--- config.mk ---
export PLATFORM = asap7
export DESIGN_NAME = ysyx_24120013_ifu_fetch
export DESIGN_NICKNAME = d
export VERILOG_FILES = /design/src/rtl/ysyx_24120013_ifu_fetch.sv
export SDC_FILE = /design/constraint.sdc
export NUM_CORES = 1
export LEC_CHECK = 0
export BUFFER_PORTS_ARGS = -buffer_cell BUFx2_ASAP7_75t_R
export CORE_MARGIN = 1
export CORE_UTILIZATION = 59
export CORNER = WC
export CTS_CLUSTER_DIAMETER = 5
export DETAILED_ROUTE_END_ITERATION = 12
export PLACE_DENSITY = 0.95
export SLEW_MARGIN = 40
export SYNTH_ARGS = -nofsm -noshare
export SYNTH_HDL_FRONTEND = slang
export SYNTH_SLANG_ARGS = --single-unit
--- constraint.sdc ---
# times in ps, capacitances in fF
create_clock -name clk -period 1273 [get_ports clk]
set_input_delay 190.95 -clock clk [delete_from_list [all_inputs] [get_ports clk]]
set_output_delay 190.95 -clock clk [all_outputs]
set_load 2 [all_outputs]
--- src/rtl/ysyx_24120013_ifu_fetch.sv ---
// Instruction fetch unit: issues one fetch at a time, holds the returned word
// for decode, and follows redirects from execute. Sticky fault until reset.
`timescale 1ns/1ps
module ysyx_24120013_ifu_fetch #(
  parameter int                    ADDR_WIDTH = 32,
  parameter int                    DATA_WIDTH = 32,
  parameter logic [ADDR_WIDTH-1:0] RESET_PC   = 32'h8000_0000
) (
  input  logic                  clk,
  input  logic                  rst,
  output logic                  ifu_req_valid,
  input  logic                  ifu_req_ready,
  output logic [ADDR_WIDTH-1:0] ifu_req_addr,
  input  logic                  ifu_rsp_valid,
  output logic                  ifu_rsp_ready,
  input  logic [DATA_WIDTH-1:0] ifu_rsp_data,
  input  logic                  ifu_rsp_err,
  input  logic                  redirect_valid,
  input  logic [ADDR_WIDTH-1:0] redirect_pc,
  output logic                  IFU_valid,
  input  logic                  IDU_ready,
  output logic [31:0]           IFU_inst,
  output logic [ADDR_WIDTH-1:0] IFU_pc,
  output logic                  IFU_fault,
  output logic [31:0]           IFU_fetch_cnt
);

  // state   | meaning
  // S_IDLE  | just out of reset, no request yet
  // S_REQ   | request presented at pc, waiting for ifu_req_ready
  // S_WAIT  | request accepted, waiting for the response
  // S_HOLD  | instruction held for decode until IDU_ready
  // S_FAULT | misaligned redirect or bus error; only reset leaves
  typedef enum logic [2:0] {
    S_IDLE,
    S_REQ,
    S_WAIT,
    S_HOLD,
    S_FAULT
  } state_t;

  state_t                state;
  logic [ADDR_WIDTH-1:0] pc;
  logic                  drop;
  logic                  redirect_bad;

  assign redirect_bad = redirect_valid && (redirect_pc[1:0] != 2'b00);

  // Outputs decode the state register directly, so they change only on clock edges.
  assign ifu_req_valid = (state == S_REQ);
  assign ifu_req_addr  = pc;
  assign ifu_rsp_ready = (state == S_WAIT);
  assign IFU_valid     = (state == S_HOLD);
  assign IFU_fault     = (state == S_FAULT);

  always_ff @(posedge clk or negedge rst) begin
    if (!rst) begin
      state         <= S_IDLE;
      pc            <= RESET_PC;
      drop          <= 1'b0;
      IFU_inst      <= 32'h0;
      IFU_pc        <= RESET_PC;
      IFU_fetch_cnt <= 32'h0;
    end else begin
      case (state)
        S_IDLE: begin
          if (redirect_bad) begin
            IFU_pc <= redirect_pc;
            state  <= S_FAULT;
          end else begin
            if (redirect_valid) pc <= redirect_pc;
            state <= S_REQ;
          end
        end
        S_REQ: begin
          if (redirect_bad) begin
            IFU_pc <= redirect_pc;
            state  <= S_FAULT;
          end else if (redirect_valid) begin
            pc <= redirect_pc;
            // The old address was already accepted: its response must be discarded.
            if (ifu_req_ready) begin
              drop  <= 1'b1;
              state <= S_WAIT;
            end
          end else if (ifu_req_ready) begin
            state <= S_WAIT;
          end
        end
        S_WAIT: begin
          if (redirect_bad) begin
            IFU_pc <= redirect_pc;
            state  <= S_FAULT;
          end else if (redirect_valid) begin
            pc <= redirect_pc;
            if (ifu_rsp_valid) begin
              drop  <= 1'b0;
              state <= S_REQ;
            end else begin
              drop <= 1'b1;
            end
          end else if (ifu_rsp_valid) begin
            if (drop) begin
              drop  <= 1'b0;
              state <= S_REQ;
            end else begin
              IFU_inst <= ifu_rsp_data[31:0];
              IFU_pc   <= pc;
              state    <= ifu_rsp_err ? S_FAULT : S_HOLD;
            end
          end
        end
        S_HOLD: begin
          if (redirect_bad) begin
            IFU_pc <= redirect_pc;
            state  <= S_FAULT;
          end else if (redirect_valid) begin
            pc    <= redirect_pc;
            state <= S_REQ;
          end else if (IDU_ready) begin
            pc            <= pc + ADDR_WIDTH'(4);
            IFU_fetch_cnt <= IFU_fetch_cnt + 32'd1;
            state         <= S_REQ;
          end
        end
        S_FAULT: state <= S_FAULT;
        default: state <= S_IDLE;
      endcase
    end
  end

endmodule

--- asap7_excerpts/config.mk ---
# From asap7/config.mk (excerpt)
# The design's config.mk overrides what is set with ?=.
export DONT_USE_CELLS          = *x1p*_ASAP7* *xp*_ASAP7*
export DONT_USE_CELLS          += SDF* ICG*
export MIN_ROUTING_LAYER       ?= M2
export MIN_CLK_ROUTING_LAYER   ?= M4
export MAX_ROUTING_LAYER       ?= M7
--- asap7_excerpts/tech.lef ---
# From asap7/lef/asap7_tech_1x_201209.lef (excerpt)
LAYER M1
  TYPE ROUTING ;
  DIRECTION VERTICAL ;
  PITCH 0.036 ;
  WIDTH 0.018 ;
END M1
LAYER M2
  TYPE ROUTING ;
  DIRECTION HORIZONTAL ;
  WIDTH 0.018 ;
  PITCH 0.045 0.036 ;
END M2
LAYER M3
  TYPE ROUTING ;
  DIRECTION VERTICAL ;
  PITCH 0.036 ;
  WIDTH 0.018 ;
END M3
LAYER M4
  TYPE ROUTING ;
  DIRECTION HORIZONTAL ;
  PITCH 0.048 ;
  WIDTH 0.024 ;
END M4
LAYER M5
  TYPE ROUTING ;
  DIRECTION VERTICAL ;
  PITCH 0.048 ;
  WIDTH 0.024 ;
END M5
LAYER M6
  TYPE ROUTING ;
  DIRECTION HORIZONTAL ;
  PITCH 0.064 ;
  WIDTH 0.032 ;
END M6
LAYER M7
  TYPE ROUTING ;
  DIRECTION VERTICAL ;
  PITCH 0.064 ;
  WIDTH 0.032 ;
  TYPE ROUTING ;
  DIRECTION VERTICAL ;
END M7
# From asap7/lef/asap7sc7p5t_28_R_1x_220121a.lef (excerpt)
SITE asap7sc7p5t
  CLASS CORE ;
  SIZE 0.054 BY 0.270 ;
END asap7sc7p5t
--- asap7_excerpts/setRC.tcl ---
# From asap7/setRC.tcl (excerpt)
# kohm/um and fF/um, for estimates until the routed wires are extracted.
set_layer_rc -layer M2 -resistance 4.62311E-02 -capacitance 1.84542E-01
set_layer_rc -layer M3 -resistance 3.63251E-02 -capacitance 1.53955E-01
set_layer_rc -layer M4 -resistance 2.03083E-02 -capacitance 1.89434E-01
set_layer_rc -layer M5 -resistance 1.93005E-02 -capacitance 1.71593E-01
set_layer_rc -layer M6 -resistance 1.18619E-02 -capacitance 1.76146E-01
set_layer_rc -layer M7 -resistance 1.25311E-02 -capacitance 1.47030E-01
set_wire_rc -signal -resistance 3.23151E-02 -capacitance 1.73323E-01
set_wire_rc -clock -resistance 5.13971E-02 -capacitance 1.44549E-01
--- asap7_excerpts/cells.lib ---
/* Excerpt of the cell library that the flow read, with its values unchanged. Cells: for some kinds
   of gate, the type with the most instances after synthesis of the first run. It also covers part
   of the worst setup path after synthesis of the first run. Some of that path's arcs have their
   delay table, in full. Units and nominal conditions, the same in each file, are given once. Other
   cells, attributes and tables are omitted. */
/* asap7/lib/NLDM/asap7sc7p5t_AO_RVT_SS_nldm_211120.lib.gz */
library (asap7sc7p5t_AO_RVT_SS_nldm_211120) {
  delay_model : table_lookup;
  capacitive_load_unit (1,ff);
  leakage_power_unit : "1pW";
  time_unit : "1ps";
  voltage_unit : "1V";
  nom_temperature : 100;
  nom_voltage : 0.63;
  operating_conditions (PVT_0P63V_100C) {
    process : 1;
    temperature : 100;
    voltage : 0.63;
  }
  cell (AO21x1_ASAP7_75t_R) {
    area : 0.08748;
    leakage_power () {
      value : 1595.57;
    }
    pin (Y) {
      direction : output;
      function : "(A1 * A2) + (B)";
      max_capacitance : 46.08;
    }
    pin (A1) {
      direction : input;
      capacitance : 0.514506;
    }
    pin (A2) {
      direction : input;
      capacitance : 0.528252;
    }
    pin (B) {
      direction : input;
      capacitance : 0.529141;
    }
  }
}
/* asap7/lib/NLDM/asap7sc7p5t_INVBUF_RVT_SS_nldm_220122.lib.gz */
library (asap7sc7p5t_INVBUF_RVT_SS_nldm_211120) {
  lu_table_template (delay_template_7x7_x1) {
    variable_1 : input_net_transition;
    variable_2 : total_output_net_capacitance;
  }
  cell (BUFx2_ASAP7_75t_R) {
    area : 0.0729;
    leakage_power () {
      value : 1885.9;
    }
    pin (Y) {
      direction : output;
      function : "A";
      max_capacitance : 92.16;
      timing () {
        related_pin : "A";
        timing_sense : positive_unate;
        timing_type : combinational;
        cell_fall (delay_template_7x7_x1) {
          index_1 ("5, 10, 20, 40, 80, 160, 320");
          index_2 ("1.44, 2.88, 5.76, 11.52, 23.04, 46.08, 92.16");
          values ( \
            "27.6902, 32.3373, 40.2369, 54.6986, 82.7959, 138.678, 250.223", \
            "29.3422, 33.9744, 41.8852, 56.3616, 84.4575, 140.361, 251.908", \
            "32.9584, 37.607, 45.5072, 60.0092, 88.1342, 144.035, 255.588", \
            "39.9892, 44.6455, 52.5143, 66.8659, 94.9252, 150.788, 262.339", \
            "51.0861, 56.051, 64.2226, 78.8034, 106.827, 162.144, 273.686", \
            "65.5947, 71.0918, 79.6918, 94.6481, 122.853, 178.479, 288.892", \
            "84.2326, 90.3932, 99.7744, 115.247, 143.56, 199.475, 310.949" \
          );
        }
      }
    }
    pin (A) {
      direction : input;
      capacitance : 0.5065;
    }
  }
  cell (INVx1_ASAP7_75t_R) {
    area : 0.04374;
    leakage_power () {
      value : 707.158;
    }
    pin (Y) {
      direction : output;
      function : "!A";
      max_capacitance : 46.08;
    }
    pin (A) {
      direction : input;
      capacitance : 0.578766;
    }
  }
}
/* asap7/lib/NLDM/asap7sc7p5t_SEQ_RVT_SS_nldm_220123.lib */
library (asap7sc7p5t_SEQ_RVT_SS_nldm_220123) {
  cell (DFFASRHQNx1_ASAP7_75t_R) {
    area : 0.37908;
    leakage_power () {
      value : 4004.39;
    }
    pin (QN) {
      direction : output;
      function : "IQN";
      max_capacitance : 46.08;
    }
    pin (CLK) {
      direction : input;
      capacitance : 0.433982;
    }
    pin (D) {
      direction : input;
      capacitance : 0.527811;
    }
    pin (RESETN) {
      direction : input;
      capacitance : 0.704025;
    }
    pin (SETN) {
      direction : input;
      capacitance : 1.02641;
    }
    ff (IQN,IQNN) {
      clear : "!SETN";
      clocked_on : "CLK";
      next_state : "!D";
      preset : "!RESETN";
    }
  }
}
/* asap7/lib/NLDM/asap7sc7p5t_SIMPLE_RVT_SS_nldm_211120.lib.gz */
library (asap7sc7p5t_SIMPLE_RVT_SS_nldm_211120) {
  lu_table_template (delay_template_7x7_x1) {
    variable_1 : input_net_transition;
    variable_2 : total_output_net_capacitance;
  }
  cell (NOR2x1_ASAP7_75t_R) {
    area : 0.08748;
    leakage_power () {
      value : 1352.53;
    }
    pin (Y) {
      direction : output;
      function : "(!A * !B)";
      max_capacitance : 46.08;
    }
    pin (A) {
      direction : input;
      capacitance : 0.940205;
    }
    pin (B) {
      direction : input;
      capacitance : 0.955654;
    }
  }
  cell (OR2x2_ASAP7_75t_R) {
    area : 0.08748;
    pin (Y) {
      direction : output;
      function : "(A) + (B)";
      max_capacitance : 92.16;
      timing () {
        related_pin : "B";
        timing_sense : positive_unate;
        timing_type : combinational;
        cell_rise (delay_template_7x7_x1) {
          index_1 ("5, 10, 20, 40, 80, 160, 320");
          index_2 ("1.44, 2.88, 5.76, 11.52, 23.04, 46.08, 92.16");
          values ( \
            "25.4373, 30.8052, 40.5336, 59.2504, 96.2516, 170.067, 317.613", \
            "27.3071, 32.6016, 42.3941, 61.0974, 98.2125, 171.942, 319.469", \
            "30.8943, 36.2329, 45.9611, 64.6709, 101.709, 175.532, 323.074", \
            "37.8395, 43.1584, 52.8576, 71.5199, 108.34, 182.197, 329.742", \
            "48.3695, 53.9155, 63.707, 82.4349, 119.247, 193.085, 340.648", \
            "63.1556, 69.0003, 79.1139, 97.7173, 134.68, 208.346, 355.525", \
            "83.7985, 90.4049, 100.819, 119.657, 156.836, 230.516, 378.034" \
          );
        }
      }
    }
    pin (A) {
      direction : input;
      capacitance : 0.473034;
    }
    pin (B) {
      direction : input;
      capacitance : 0.486821;
    }
  }
}
# Yosys cells after proc, flatten, opt, wreduce, memory -nomap -nowiden
# Index checks and enable logic that the tools add are counted.
[totals] ff_bits=132 in_bits=71 output_inout_bits=132 elab_cells=77
[op_classes] addsub=2 eq_ne=19 muxes=33 bitwise_logic=3 reduce_logical=14
[ops] operator="$mux 32" n=10
[ops] operator="$pmux 32 s2" n=2
[ops] operator="$mux 3" n=12
[ops] operator="$add 32x1->32 const B" n=1
[ops] operator="$add 32x3->32 const B" n=1
[ops] operator="$ne 3x2->1 const B" n=5
[ops] operator="$pmux 3 s5" n=1
[ops] operator="$reduce_and 5->1" n=3
[ops] operator="$ne 2x1->1 const B" n=4
[ops] operator="$ne 2x2->1 const B" n=4
[ops] operator="$reduce_bool 2->1" n=4
[ops] operator="$mux 1" n=7
[ops] operator="$eq 3x2->1 const B" n=2
[ops] operator="$reduce_and 6->1" n=1
[ops] operator="$reduce_or 3->1" n=2
[ops] operator="$ne 4x2->1 const B" n=1
[ops] operator="$reduce_and 4->1" n=1
[ops] operator="$eq 3x1->1 const B" n=1
[ops] operator="$eq 3x3->1 const B" n=1
[ops] operator="$logic_not 3->1" n=1
[ops] operator="$ne 3x1->1 const B" n=1
[ops] operator="$not 1->1" n=3
[ops] operator="$reduce_and 3->1" n=1
[ops] operator="$pmux 1 s2" n=1
[ops] operator="$logic_and 1x1->1" n=1

# Longest topological paths before layout
# Gate-level depths: netlist of the first run.
[depth] depth_word=6 mapped_depth=8 mapped_depth_nobuf=5

# Least setup slack after synthesis of the first run
# No wires, ideal clock.
[synth_path] kind="in2reg" start="input port redirect_valid" end="register pc[24] (netlist: ifu_req_addr[24])" setup_time_ps=34.2 arrival_ps=535.5 setup_slack_ps=703.4 cell_stages=8 path_cell_list="BUFx2 -> INVx1 -> AND4x1 -> OR2x2 -> BUFx2 -> BUFx2 -> AO21x1 -> OA21x2"
[synth_between] elab_chain_cells=3
[synth_lines] item="start: declaration" line="18" source="input logic redirect_valid,"
[synth_lines] item="$mux 32 or $logic_and 1x1->1 (tied branches)" line="117, 47"
[synth_lines] item="$mux 32 or $ne 2x2->1 (tied branches)"
[synth_lines] item="$pmux 32 s2 or $reduce_and 5->1 (tied branches)"
[synth_lines] item="end signal: assignment" line="71" source="if (redirect_valid) pc <= redirect_pc;"
[synth_lines] item="end signal: assignment" line="118" source="pc <= redirect_pc;"
[synth_lines] item="end signal: assignment" line="121" source="pc <= pc + ADDR_WIDTH'(4);"
[synth_lines] item="end: declaration" line="43" source="logic [ADDR_WIDTH-1:0] pc;"
# Several ways; a longest one is shown, not always the timed one. The select of a mux whose other input is x is not followed.
# A chain may end at the register's enable or synchronous reset.

# Final worst setup path of the first run
[layout_path] start="register state[2]" end="output port IFU_fault"
[layout_between] elab_chain_cells=1
[layout_lines] item="start: declaration" line="42" source="state_t state;"
[layout_lines] item="start signal: assignment" line="109" source="state <= ifu_rsp_err ? S_FAULT : S_HOLD;"
[layout_lines] item="$eq 3x3->1" line="54" source="assign IFU_fault = (state == S_FAULT);"
[layout_lines] item="end: declaration" line="24" source="output logic IFU_fault,"
# Every way passes these cells.

# Cells and area after synthesis of the first run, for the excerpt's cell types
[synth_cell_usage] cell="INVx1" n=140 area_um2=6.124
[synth_cell_usage] cell="DFFASRHQNx1" n=132 area_um2=50.039
[synth_cell_usage] cell="AO21x1" n=62 area_um2=5.424
[synth_cell_usage] cell="BUFx2" n=48 area_um2=3.499
[synth_cell_usage] cell="NOR2x1" n=42 area_um2=3.674
[synth_cell_usage] cell="OR2x2" n=11 area_um2=0.962
[synth_cell_usage] cell="other types (27)" n=322 area_um2=36.669
[synth_cell_usage] cell="all cells" n=757 area_um2=106.390

# Cell delays on the worst setup path before layout of the first run
# No wires, ideal clock.
[synth_path_start] kind="in2reg" port_arrival_ps=191.0
[synth_arcs] cell="BUFx2" pins="A to Y" edges="fall to fall" input_slew_ps=0.0 load_cap_fF=6.64 arc_delay_ps=40.8
[synth_arcs] cell="INVx1" pins="A to Y" edges="fall to rise" input_slew_ps=39.7 load_cap_fF=1.51 arc_delay_ps=27.2
[synth_arcs] cell="AND4x1" pins="B to Y" edges="rise to rise" input_slew_ps=32.2 load_cap_fF=4.05 arc_delay_ps=72.9
[synth_arcs] cell="OR2x2" pins="B to Y" edges="rise to rise" input_slew_ps=68.6 load_cap_fF=0.51 arc_delay_ps=41.8
[synth_arcs] cell="BUFx2" pins="A to Y" edges="rise to rise" input_slew_ps=13.2 load_cap_fF=4.06 arc_delay_ps=36.7
[synth_arcs] cell="BUFx2" pins="A to Y" edges="rise to rise" input_slew_ps=34.6 load_cap_fF=8.63 arc_delay_ps=59.1
[synth_arcs] cell="AO21x1" pins="A1 to Y" edges="rise to rise" input_slew_ps=66.4 load_cap_fF=0.53 arc_delay_ps=35.5
[synth_arcs] cell="OA21x2" pins="B to Y" edges="rise to rise" input_slew_ps=16.2 load_cap_fF=0.53 arc_delay_ps=30.6
[synth_path_end] arrival_ps=535.5 required_ps=1238.8 setup_slack_ps=703.4

==> run_results.csv, run 1 <==
group,metric,value,unit
grt,grtUsagem2,27.7,%
place,gp_congestion,0.575,
clocking,h-tree-depth,4,
place,port_buffers,202,
grt,track_usage,12.3,%
clocking,postCtsHoldBufs,0,
logic_synthesis,syn_area_per_cell,0.141,um^2
clocking,cts_tree,"built",
power,seq_power_share,39.9,%
worst_setup_path,worstPathMaxFanout,13,
worst_setup_path,critPathArrivalTime,444,ps
finish,area_delta_synth_final,26.3,%
clocking,cts_made_buffers,17,
clocking,clockBufferDepth,2,
finish,layout.nets,1148,
clocking,cts-resized-gates,0,
run_status,outcome,"complete, no violations",
grt,grt_pass1_wl,3.80,mm
detailed_routing,vias_per_cell,7.14,
logic_synthesis,synthFlopType,"DFFASRHQNx1",
logic_synthesis,yosys_warnings,1,
worst_hold_path,worst_hold_path_type,"primary input to async pin",
floorplanning,die_height,15.4,um
sta,finalSetupViolCount,0,
logic_synthesis,netlist_area,106,um^2
clocking,clockRootBuffer,"BUFx4",
grt,grt_max_degree,67,
floorplanning,ios,203,
logic_synthesis,yosysSeqAreaShare,47.0,%
logic_synthesis,synth_commonest_cells,"INVx1 (140), DFFASRHQNx1 (132), AO21x1 (62)",
logic_synthesis,ys_types,33,
sta,rsz0062_at_grt,"no",
floorplanning,die_x,15.4,um
clocking,clk_pin_slew,23,ps
power,p_leak,1300,nW
sta,final.setup_skew,8.04,ps
logic_synthesis,ys_async_sr_fraction,100,%
logic_synthesis,synth_most_common_cell,"INVx1",
sta,max_freq,1580,MHz
sta,period_needed,635,ps
worst_setup_path,path_class,"flip-flop to output port",
floorplanning,initial_core_util,60.0,%
run,maxCapViolations,0,
detailed_routing,wl_m3,1.24,mm
power,netSwitchingFraction,38.6,%
worst_setup_path,critPathCaptureType,"output port",
detailed_routing,via_count,8477,
detailed_routing,m4WireLength,346,um
place,post-dp-hpwl,1.81,mm
sta,tns,0,ps
grt,gr-usage-m3,24.2,%
sta,worstMarginPinSlew,207,ps
sta,finalCritPeriodShare,49.9,%
power,switchingPower,183,uW
grt,grt_pass1_vias,7491,
clocking,cts_setup_buffers,0,
sta,slew_viol_final,0,
finish,final_util,75.8,%
power,clockPowerShare,20.6,%
floorplanning,coreArea,177,um^2
power,comb_power_share,39.6,%
logic_synthesis,synth_top_area_cell,"DFFASRHQNx1",
power,p_int,291,uW
finish,diodes,0,
logic_synthesis,synthTopCellsByArea,"DFFASRHQNx1 (47%), INVx1 (5.8%), AO21x1 (5.1%)",
power,p_per_area,3540,mW/mm^2
power,ir_drop,1240,uV
place,post-place-ws,624,ps
grt,grtUsagem4,4.09,%
grt,overflow,0,
sta,slew_headroom,35.3,%
logic_synthesis,synth_seq_cells,132,
detailed_routing,detail-route-antenna-nets,0,
detailed_routing,wl,2.50,mm
logic_synthesis,syn_inst,757,
detailed_routing,drt_iter0_markers,188,
detailed_routing,drt-m2-wl,791,um
logic_synthesis,synth_top_area_share,47.0,%
grt,grt-busiest-layer,"M2",
floorplanning,std_cell_rows,49,
sta,hold_viol_final,0,
worst_setup_path,required,1082,ps
floorplanning,die-area,238,um^2
sta,worst_slack,638,ps
clocking,cts_sinks,132,
detailed_routing,post_drt_wl_per_cell,2.11,um
finish,layout-drive-gt1-share,33.2,%
worst_setup_path,setup.worst_path.start_class,"flip-flop",
detailed_routing,dr.pass1.iters,4,
clocking,clock_latency,124,ps
detailed_routing,drc,0,
[per-stage QoR]
step / area, um^2 / instances / hold WS (ps) / power (mW)
floorplan: 112 / 888 / 80.7 / 0.316
global placement: 127 / 1146 / 83.9 / 0.371
detailed placement: 128 / 1152 / 84.6 / 0.376
CTS: 133 / 1184 / 84.4 / 0.473
global route: 134 / 1188 / 55.3 / 0.491
finish: 134 / 1188 / 62.7 / 0.475
[power groups by stage]
stage          logic [mW]  clock network, mW  registers (mW)
3_3_place_gp        0.182                  0           0.189
5_1_grt             0.197              0.102           0.192
4_1_cts             0.187             0.0977           0.189
2_1_floorplan       0.138                  0           0.177
3_5_place_dp        0.186                  0           0.190
6_report            0.188             0.0978           0.189
[final cells by class]
class | count | area [um^2]
Clock inverter | 12 | 1.36
Tap cell | 98 | 2.86
Sequential cell | 132 | 50.0
Multi-Input combinational cell | 434 | 46.4
Tie cell | 132 | 5.77
Clock buffer | 20 | 3.98
Timing Repair Buffer | 220 | 17.8
Inverter | 140 | 6.12
Fill cell | 811 | 42.8
[path summary, 6_finish.rpt]
check,to,slack [ps],from,depth (start not counted)
max in group asynchronous,ifu_req_addr[31],1058,rst,3
worst min-delay path,IFU_pc[12],63,rst,1
worst min register to register,IFU_pc[8],84,IFU_pc[8],1
worst max-delay path,IFU_fault,638,state[2],3
worst max register to register,IFU_fetch_cnt[12],653,state[2],5
min in group clk,IFU_pc[8],84,IFU_pc[8],1
[cells in the final DEF, fill, tap and decap left out, types with 4 or more instances in the layout]
cell	netlist	layout
OR3x1	34	34
AOI21x1	36	36
OR5x1	14	14
NAND2x1	41	41
AND2x2	7	7
BUFx6f	2	4
OAI22x1	10	10
DFFASRHQNx1	132	132
OA211x2	34	34
OAI21x1	14	14
OA21x2	16	16
AOI22x1	17	17
INVx3	0	4
AO21x1	62	62
TIEHIx1	1	132
OR4x1	31	31
AO22x1	4	4
NOR2x1	42	42
XNOR2x2	29	29
OR2x2	11	11
BUFx16f	0	4
BUFx10	0	19
AND3x1	9	9
BUFx2	48	204
OR4x2	6	6
INVx1	140	140
[worst max-delay path, cell delays in order (launching register included)]
cell and delay [ps]:
DFFASRHQNx1 149, INVx1 77, AND3x1 55, BUFx2 37
[metal layers]
metal,up-vias,part of all wire [%]
M7,-,0
M6,0,0
M5,0,4.9
M4,138,14
M3,792,50
M2,4495,32
M1,3052,-
[sequential cells by signal, summed over array words and instances (netlist names)]
| register | flops |
|---|---|
| IFU_fetch_cnt | 32 |
| IFU_inst | 32 |
| IFU_pc | 32 |
| ifu_req_addr | 32 |
| state | 3 |
| drop | 1 |
[kinds of logic after synthesis]
group / Yosys count / share of synthesized area (%)
buf+inv: 190 / 9.32
xor+xnor: 31 / 4.70
simple gates: 202 / 17.8
other cells: 1 / 0.0411
compound gates: 201 / 21.1
flops: 132 / 47.0
Power figures use the tool's default switching activity.
==> run 2, diff against run 1 <==
--- a/config.mk
+++ b/config.mk
@@ -5,13 +5,14 @@
 export SDC_FILE = /design/constraint.sdc
 export NUM_CORES = 1
 export LEC_CHECK = 0
+export ABC_AREA = 1
 export BUFFER_PORTS_ARGS = -buffer_cell BUFx2_ASAP7_75t_R
 export CORE_MARGIN = 1
-export CORE_UTILIZATION = 59
+export CORE_UTILIZATION = 57
 export CORNER = WC
 export CTS_CLUSTER_DIAMETER = 5
 export DETAILED_ROUTE_END_ITERATION = 12
-export PLACE_DENSITY = 0.95
+export PLACE_DENSITY = 0.92
 export SLEW_MARGIN = 40
 export SYNTH_ARGS = -nofsm -noshare
 export SYNTH_HDL_FRONTEND = slang
==> constraint.sdc (replaced) <==
# times in ps, capacitances in fF
create_clock -name clk -period 586 [get_ports clk]
set_input_delay 87.9 -clock clk [delete_from_list [all_inputs] [get_ports clk]]
set_output_delay 87.9 -clock clk [all_outputs]
set_load 2 [all_outputs]
==> run 2 against run 1 <==
  * Clock power is 110% higher
  * Clock skew up 0.49 ps
  * Total power up 99%
  * Utilization fell by 3.1 points
  * Sequential cell count is the same
  * Cell count up 24%
  * First-iteration DRC count grew 15%
  * Worst setup slack got worse by 600 ps
  * Critical path depth is 6 higher
  * Non-clock buffer count is 28 higher
  * Via count grew 16%
  * Die area is 20% higher
  * Critical endpoint is now IFU_pc[27]
==> run_results.csv, run 2 <==
group,metric,value,unit
run_status,outcome,"complete, no violations",
clocking,postCtsHoldBufs,16,
worst_setup_path,cp_cell_sequence,"INVx3 > NOR2x2 > NAND2x2 > INVx2 > NAND2x2 > BUFx6f > NAND2x1 > OA21x2 > OAI21x1",
logic_synthesis,synth_top_area_share,39.5,%
logic_synthesis,synth_seq_cells,132,
detailed_routing,drc,0,
place,post-dp-hpwl,2.19,mm
logic_synthesis,synth_most_common_cell,"NAND2x1",
run,maxCapViolations,0,
clocking,cts-resized-gates,0,
clocking,clk_pin_slew,23,ps
worst_setup_path,critPathCaptureType,"flip-flop",
clocking,clockRootBuffer,"BUFx4",
logic_synthesis,ys_async_sr_fraction,100,%
sta,rsz0062_at_grt,"no",
detailed_routing,drt-m2-wl,870,um
finish,final_common_cell,"BUFx2",
sta,worst_slack,42.7,ps
logic_synthesis,synth_top_area_cell,"DFFASRHQNx1",
sta,finalCritPeriodShare,92.7,%
logic_synthesis,synth_commonest_cells,"NAND2x1 (176), INVx1 (172), DFFASRHQNx1 (132)",
sta,final.setup_skew,8.53,ps
detailed_routing,drt_iter0_markers,217,
logic_synthesis,syn_inst,998,
sta,slew_headroom,44.4,%
sta,tns,0,ps
logic_synthesis,netlist_area,127,um^2
floorplanning,die_height,16.9,um
clocking,clock_latency,124,ps
floorplanning,initial_core_util,58.5,%
power,ir_drop,2220,uV
sta,worstMarginPinSlew,178,ps
detailed_routing,wl_m3,1.47,mm
finish,layout-drive-gt1-share,27.9,%
floorplanning,die_x,16.9,um
logic_synthesis,syn_area_per_cell,0.127,um^2
logic_synthesis,yosysSeqAreaShare,39.5,%
place,port_buffers,202,
sta,finalSetupViolCount,0,
floorplanning,std_cell_rows,54,
worst_setup_path,worstPathMaxFanout,60,
worst_setup_path,reg2reg_setup_slack,43,ps
clocking,clockBufferDepth,2,
finish,layout.nets,1426,
worst_setup_path,path_class,"flip-flop to flip-flop",
worst_setup_path,critPathArrivalTime,629,ps
worst_setup_path,crit_family,"buffers and inverters",
worst_setup_path,cp_common_cell,"NAND2x2",
logic_synthesis,synthTopCellsByArea,"DFFASRHQNx1 (40%), NAND2x1 (12%), OAI21x1 (8.9%)",
clocking,h-tree-depth,4,
place,gp_congestion,0.595,
floorplanning,die-area,286,um^2
sta,slew_viol_final,0,
power,p_per_area,6020,mW/mm^2
detailed_routing,post_drt_wl_per_cell,1.91,um
grt,grt_pass1_wl,4.49,mm
clocking,cts_tree,"built",
clocking,cts_setup_buffers,0,
sta,period_needed,543,ps
detailed_routing,vias_per_cell,6.66,
detailed_routing,dr.pass1.iters,4,
grt,overflow,0,
worst_hold_path,worst_hold_path_type,"primary input to flip-flop",
place,post-place-ws,65.8,ps
clocking,cts_made_buffers,17,
worst_setup_path,cpMaxStageDelayCell,"DFFASRHQNx1",
floorplanning,coreArea,217,um^2
logic_synthesis,ys_types,27,
worst_setup_path,cp_num_buf_inv,3,
sta,hold_viol_final,0,
clocking,cts_sinks,132,
grt,grt_pass1_vias,9230,
finish,final_cell_mix,"BUFx2 (234), NAND2x1 (176), INVx1 (171), DFFASRHQNx1 (132), TIEHIx1 (132)",
grt,track_usage,12.1,%
floorplanning,ios,203,
power,p_leak,1590,nW
grt,grt_max_degree,61,
detailed_routing,m4WireLength,338,um
finish,diodes,0,
worst_setup_path,crit_path_max_incr_delay,132,ps
detailed_routing,via_count,9829,
worst_setup_path,required,672,ps
logic_synthesis,synthFlopType,"DFFASRHQNx1",
finish,area_delta_synth_final,24.4,%
detailed_routing,detail-route-antenna-nets,0,
sta,max_freq,1840,MHz
logic_synthesis,yosys_warnings,1,
worst_setup_path,setup.worst_path.start_class,"flip-flop",
finish,final_util,72.8,%
detailed_routing,wl,2.81,mm
## run 2: changes by cell type in the layout (fill, tap and decap cells not counted), sizes merged, moves of 17 or more
cell   delta
XNOR2    -31
XOR2     +28
AND3     +38
AO21     -17
OA211    -34
NOR2     +78
OA21     +22
INV      +32
NAND2   +138
OR3      -30
OAI21    +83
BUF      +26
OR4      -37
## run 2: logic make-up after synthesis
logic type      Yosys count  synth area share, %
flops                   132                 39.5
compound gates          223                 19.4
simple gates            399                 28.9
xor+xnor                 28                 3.55
buf+inv                 215                 8.55
other cells               1               0.0345
## run 2: final timing paths
check / startpoint / to / depth (start not counted)
max in group asynchronous: rst / ifu_req_addr[23] / 4
min: redirect_pc[10] / ifu_req_addr[10] / 3
min reg2reg: ifu_req_addr[0] / ifu_req_addr[0] / 1
max: state[2] / IFU_pc[27] / 9
min in group asynchronous: rst / IFU_inst[9] / 3
max reg2reg: state[2] / IFU_pc[27] / 9
## run 2: power breakdown
group / switching, mW / leakage (nW) / internal (mW)
Combinational: 0.258 / 1210 / 0.172
Clock: 0.0969 / 94.9 / 0.108
Sequential: 0.0588 / 286 / 0.252
Total: 0.414 / 1590 / 0.532
## run 2: cell type report
class / instances / area (um^2)
multi-input cells: 650 / 65.7
fillers: 1071 / 59.0
flip-flops and latches: 132 / 50.0
repair buffers: 248 / 19.2
inverters: 174 / 7.67
tie cells: 132 / 5.77
clock buffers: 18 / 3.44
well taps: 108 / 3.15
clock inverters: 14 / 2.49
## run 2: worst reg2reg max path, stage delays in order, from the launching register on
cell and delay [ps]:
DFFASRHQNx1 132, INVx3 45, NOR2x2 34, NAND2x2 35
INVx2 35, NAND2x2 36, BUFx6f 73, NAND2x1 63
OA21x2 35, OAI21x1 18
## run 2: routing by layer
metal | GRT usage (%) | part of all wire (%)
M2 | 25.8 | 31
M3 | 26.2 | 52
M4 | 3.38 | 12
M5 | 3.54 | 4.6
M6 | 0 | 0
M7 | 0 | 0
## run 2: stage by stage
stage | total power, mW | hold WS, ps | cells | cell area, um^2
after floorplan | 0.628 | 45.1 | 1129 | 132
after global placement | 0.733 | 87.5 | 1416 | 149
after detailed placement | 0.740 | 87.4 | 1418 | 150
after CTS | 0.946 | 0.0631 | 1466 | 157
after global routing | 0.983 | 0.159 | 1476 | 158
final | 0.948 | 3.97 | 1476 | 158
==> run 3, diff against run 2 <==
--- a/config.mk
+++ b/config.mk
@@ -7,6 +7,7 @@
 export LEC_CHECK = 0
 export ABC_AREA = 1
 export BUFFER_PORTS_ARGS = -buffer_cell BUFx2_ASAP7_75t_R
+export CORE_ASPECT_RATIO = 0.6
 export CORE_MARGIN = 1
 export CORE_UTILIZATION = 57
 export CORNER = WC
==> run 3 against run 2 <==
  * Utilization fell by 0.39 points
  * Critical endpoint is now ifu_req_valid
  * Sequential power about the same
  * Clock power increased by 7%
  * Die area increased by 0.69%
==> run_results.csv, run 3 (synthesized netlist as in run 2, its figures left out) <==
group,metric,value,unit
detailed_routing,drt-m2-wl,1.07,mm
sta,period_needed,510,ps
floorplanning,die-area,288,um^2
worst_setup_path,cpMaxStageDelayCell,"DFFASRHQNx1",
power,comb_power_share,45.2,%
grt,track_usage,12.3,%
worst_setup_path,r2r_start,"ifu_req_addr[2]",
grt,grt_pass1_vias,8987,
sta,max_freq,1960,MHz
worst_setup_path,critPathCaptureType,"output port",
clocking,clk_pin_slew,22,ps
worst_setup_path,path_class,"flip-flop to output port",
power,netSwitchingFraction,41.7,%
finish,final_cell_mix,"BUFx2 (245), NAND2x1 (176), INVx1 (171), DFFASRHQNx1 (132), TIEHIx1 (132)",
worst_setup_path,cp_cell_sequence,"INVx1 > AND3x1 > BUFx2",
sta,slew_viol_final,0,
floorplanning,initial_core_util,58.3,%
place,post-dp-hpwl,2.30,mm
sta,tns,0,ps
run_status,outcome,"complete, no violations",
detailed_routing,via_count,9986,
clocking,cts_tree,"built",
worst_hold_path,worst_hold_path_type,"primary input to flip-flop",
power,p_leak,1630,nW
clocking,cts_sinks,132,
finish,layout.nets,1437,
detailed_routing,post_drt_wl_per_cell,2.01,um
power,clockPowerShare,22.6,%
worst_setup_path,crit_family,"flip-flops",
power,p_int,562,uW
detailed_routing,detail-route-antenna-nets,0,
finish,area_delta_synth_final,24.2,%
power,ir_drop,2720,uV
sta,worstMarginPinSlew,186,ps
worst_setup_path,required,498,ps
detailed_routing,top_layer,"M5",
floorplanning,die_height,13.5,um
sta,finalCritPeriodShare,87.0,%
finish,layout-drive-gt1-share,28.4,%
worst_setup_path,reg2reg_setup_slack,77,ps
clocking,clockBufferDepth,2,
worst_setup_path,crit_path_max_incr_delay,115,ps
worst_setup_path,worst-r2r-cell-count,8,
worst_setup_path,worstPathMaxFanout,5,
place,gp_congestion,0.598,
grt,overflow,0,
floorplanning,coreArea,217,um^2
worst_setup_path,r2r-end,"ifu_req_addr[29]",
clocking,h-tree-depth,4,
worst_hold_path,hold_end,"IFU_inst[27]",
finish,fill_cells,1076,
power,switchingPower,404,uW
place,port_buffers,202,
worst_hold_path,hp-start,"ifu_rsp_data[27]",
detailed_routing,wl_m3,1.22,mm
clocking,clockRootBuffer,"BUFx4",
worst_hold_path,min_path_cells,3,
sta,hold_viol_final,0,
power,p_per_area,6150,mW/mm^2
sta,rsz0062_at_grt,"no",
detailed_routing,wl,2.94,mm
finish,final_common_cell,"BUFx2",
worst_setup_path,critPathArrivalTime,422,ps
worst_setup_path,cp_num_buf_inv,2,
clocking,cts_made_buffers,17,
floorplanning,die_x,21.2,um
sta,final.setup_skew,8.41,ps
power,seq_power_share,32.2,%
detailed_routing,drc,0,
grt,grt_pass1_wl,4.51,mm
sta,slew_headroom,41.7,%
sta,finalSetupViolCount,0,
detailed_routing,dr.pass1.iters,4,
worst_setup_path,setup.worst_path.start_class,"flip-flop",
detailed_routing,vias_per_cell,6.83,
detailed_routing,drt_iter0_markers,187,
finish,diodes,0,
floorplanning,ios,203,
floorplanning,std_cell_rows,42,
run,maxCapViolations,0,
place,place_area,149,um^2
grt,grt_max_degree,67,
finish,stdcell_area,157,um^2
clocking,clock_latency,125,ps
detailed_routing,m4WireLength,540,um
==> run 3: power groups by stage <==
stage / logic (mW) / clock network, mW / registers [mW]
6_report: 0.437 / 0.219 / 0.311
5_1_grt: 0.459 / 0.229 / 0.314
4_1_cts: 0.436 / 0.221 / 0.310
3_5_place_dp: 0.431 / 0 / 0.314
3_3_place_gp: 0.426 / 0 / 0.312
2_1_floorplan: 0.331 / 0 / 0.297
==> run 3: worst register-to-register path, stage by stage, from the launching register on <==
cell	delay, ps
DFFASRHQNx1	115
NOR2x1	54
NAND2x1	53
NOR2x1	64
NAND2x1	64
INVx1	47
NAND2x1	32
AOI21x1	21
OAI21x1	24
==> run 3: cell type report <==
| class | instances | area (um^2) | share of cell area [%] |
|---|---|---|---|
| multi-input combinational | 650 | 65.7 | 41.8 |
| sequential | 132 | 50.0 | 31.8 |
| timing repair buffer | 259 | 20.3 | 12.9 |
| inverter | 174 | 7.67 | 4.88 |
| tie | 132 | 5.77 | 3.67 |
| clock buffer | 27 | 4.90 | 3.11 |
| tap | 84 | 2.45 | 1.56 |
| clock inverter | 5 | 0.423 | 0.269 |
==> run 3: metrics by stage <==
stage / setup slack, ps / hold slack, ps / utilization [%] / power (mW) / instances
floorplan: 97.1 / 45.1 / - / 0.628 / 1129
CTS: 74.3 / 1.19 / 71.8 / 0.967 / 1456
global placement: 95.6 / 88.7 / 68.4 / 0.737 / 1396
detailed placement: 84.7 / 89.1 / 68.4 / 0.745 / 1396
global route: 59.8 / 2.49 / 72.4 / 1.00 / 1463
finish: 76.3 / 11.9 / 72.4 / 0.968 / 1463
==> run 3: worst max-delay path by stage <==
stage	from	endpoint	depth (start not counted)
floorplan	state[2]	IFU_pc[20]	9
global placement	ifu_req_addr[2]	ifu_req_addr[29]	8
detailed placement	ifu_req_addr[2]	ifu_req_addr[29]	8
CTS	state[0]	ifu_req_valid	3
global route	state[0]	ifu_req_valid	3
finish	state[0]	ifu_req_valid	3
==> run 3: routing by layer <==
| metal | global-route usage, % | up-vias |
|---|---|---|
| M7 | 0 | - |
| M6 | 0 | 0 |
| M5 | 3.48 | 0 |
| M4 | 6.44 | 119 |
| M3 | 21.0 | 920 |
| M2 | 30.4 | 5240 |
| M1 | - | 3707 |
==> run 3: timing repair <==
item / 4_1_cts / 5_1_grt
hold buffers: 28 / 3
gates resized for setup: 0 / 0
endpoints found under the hold margin: 89 / 9
setup buffers: 0 / 0
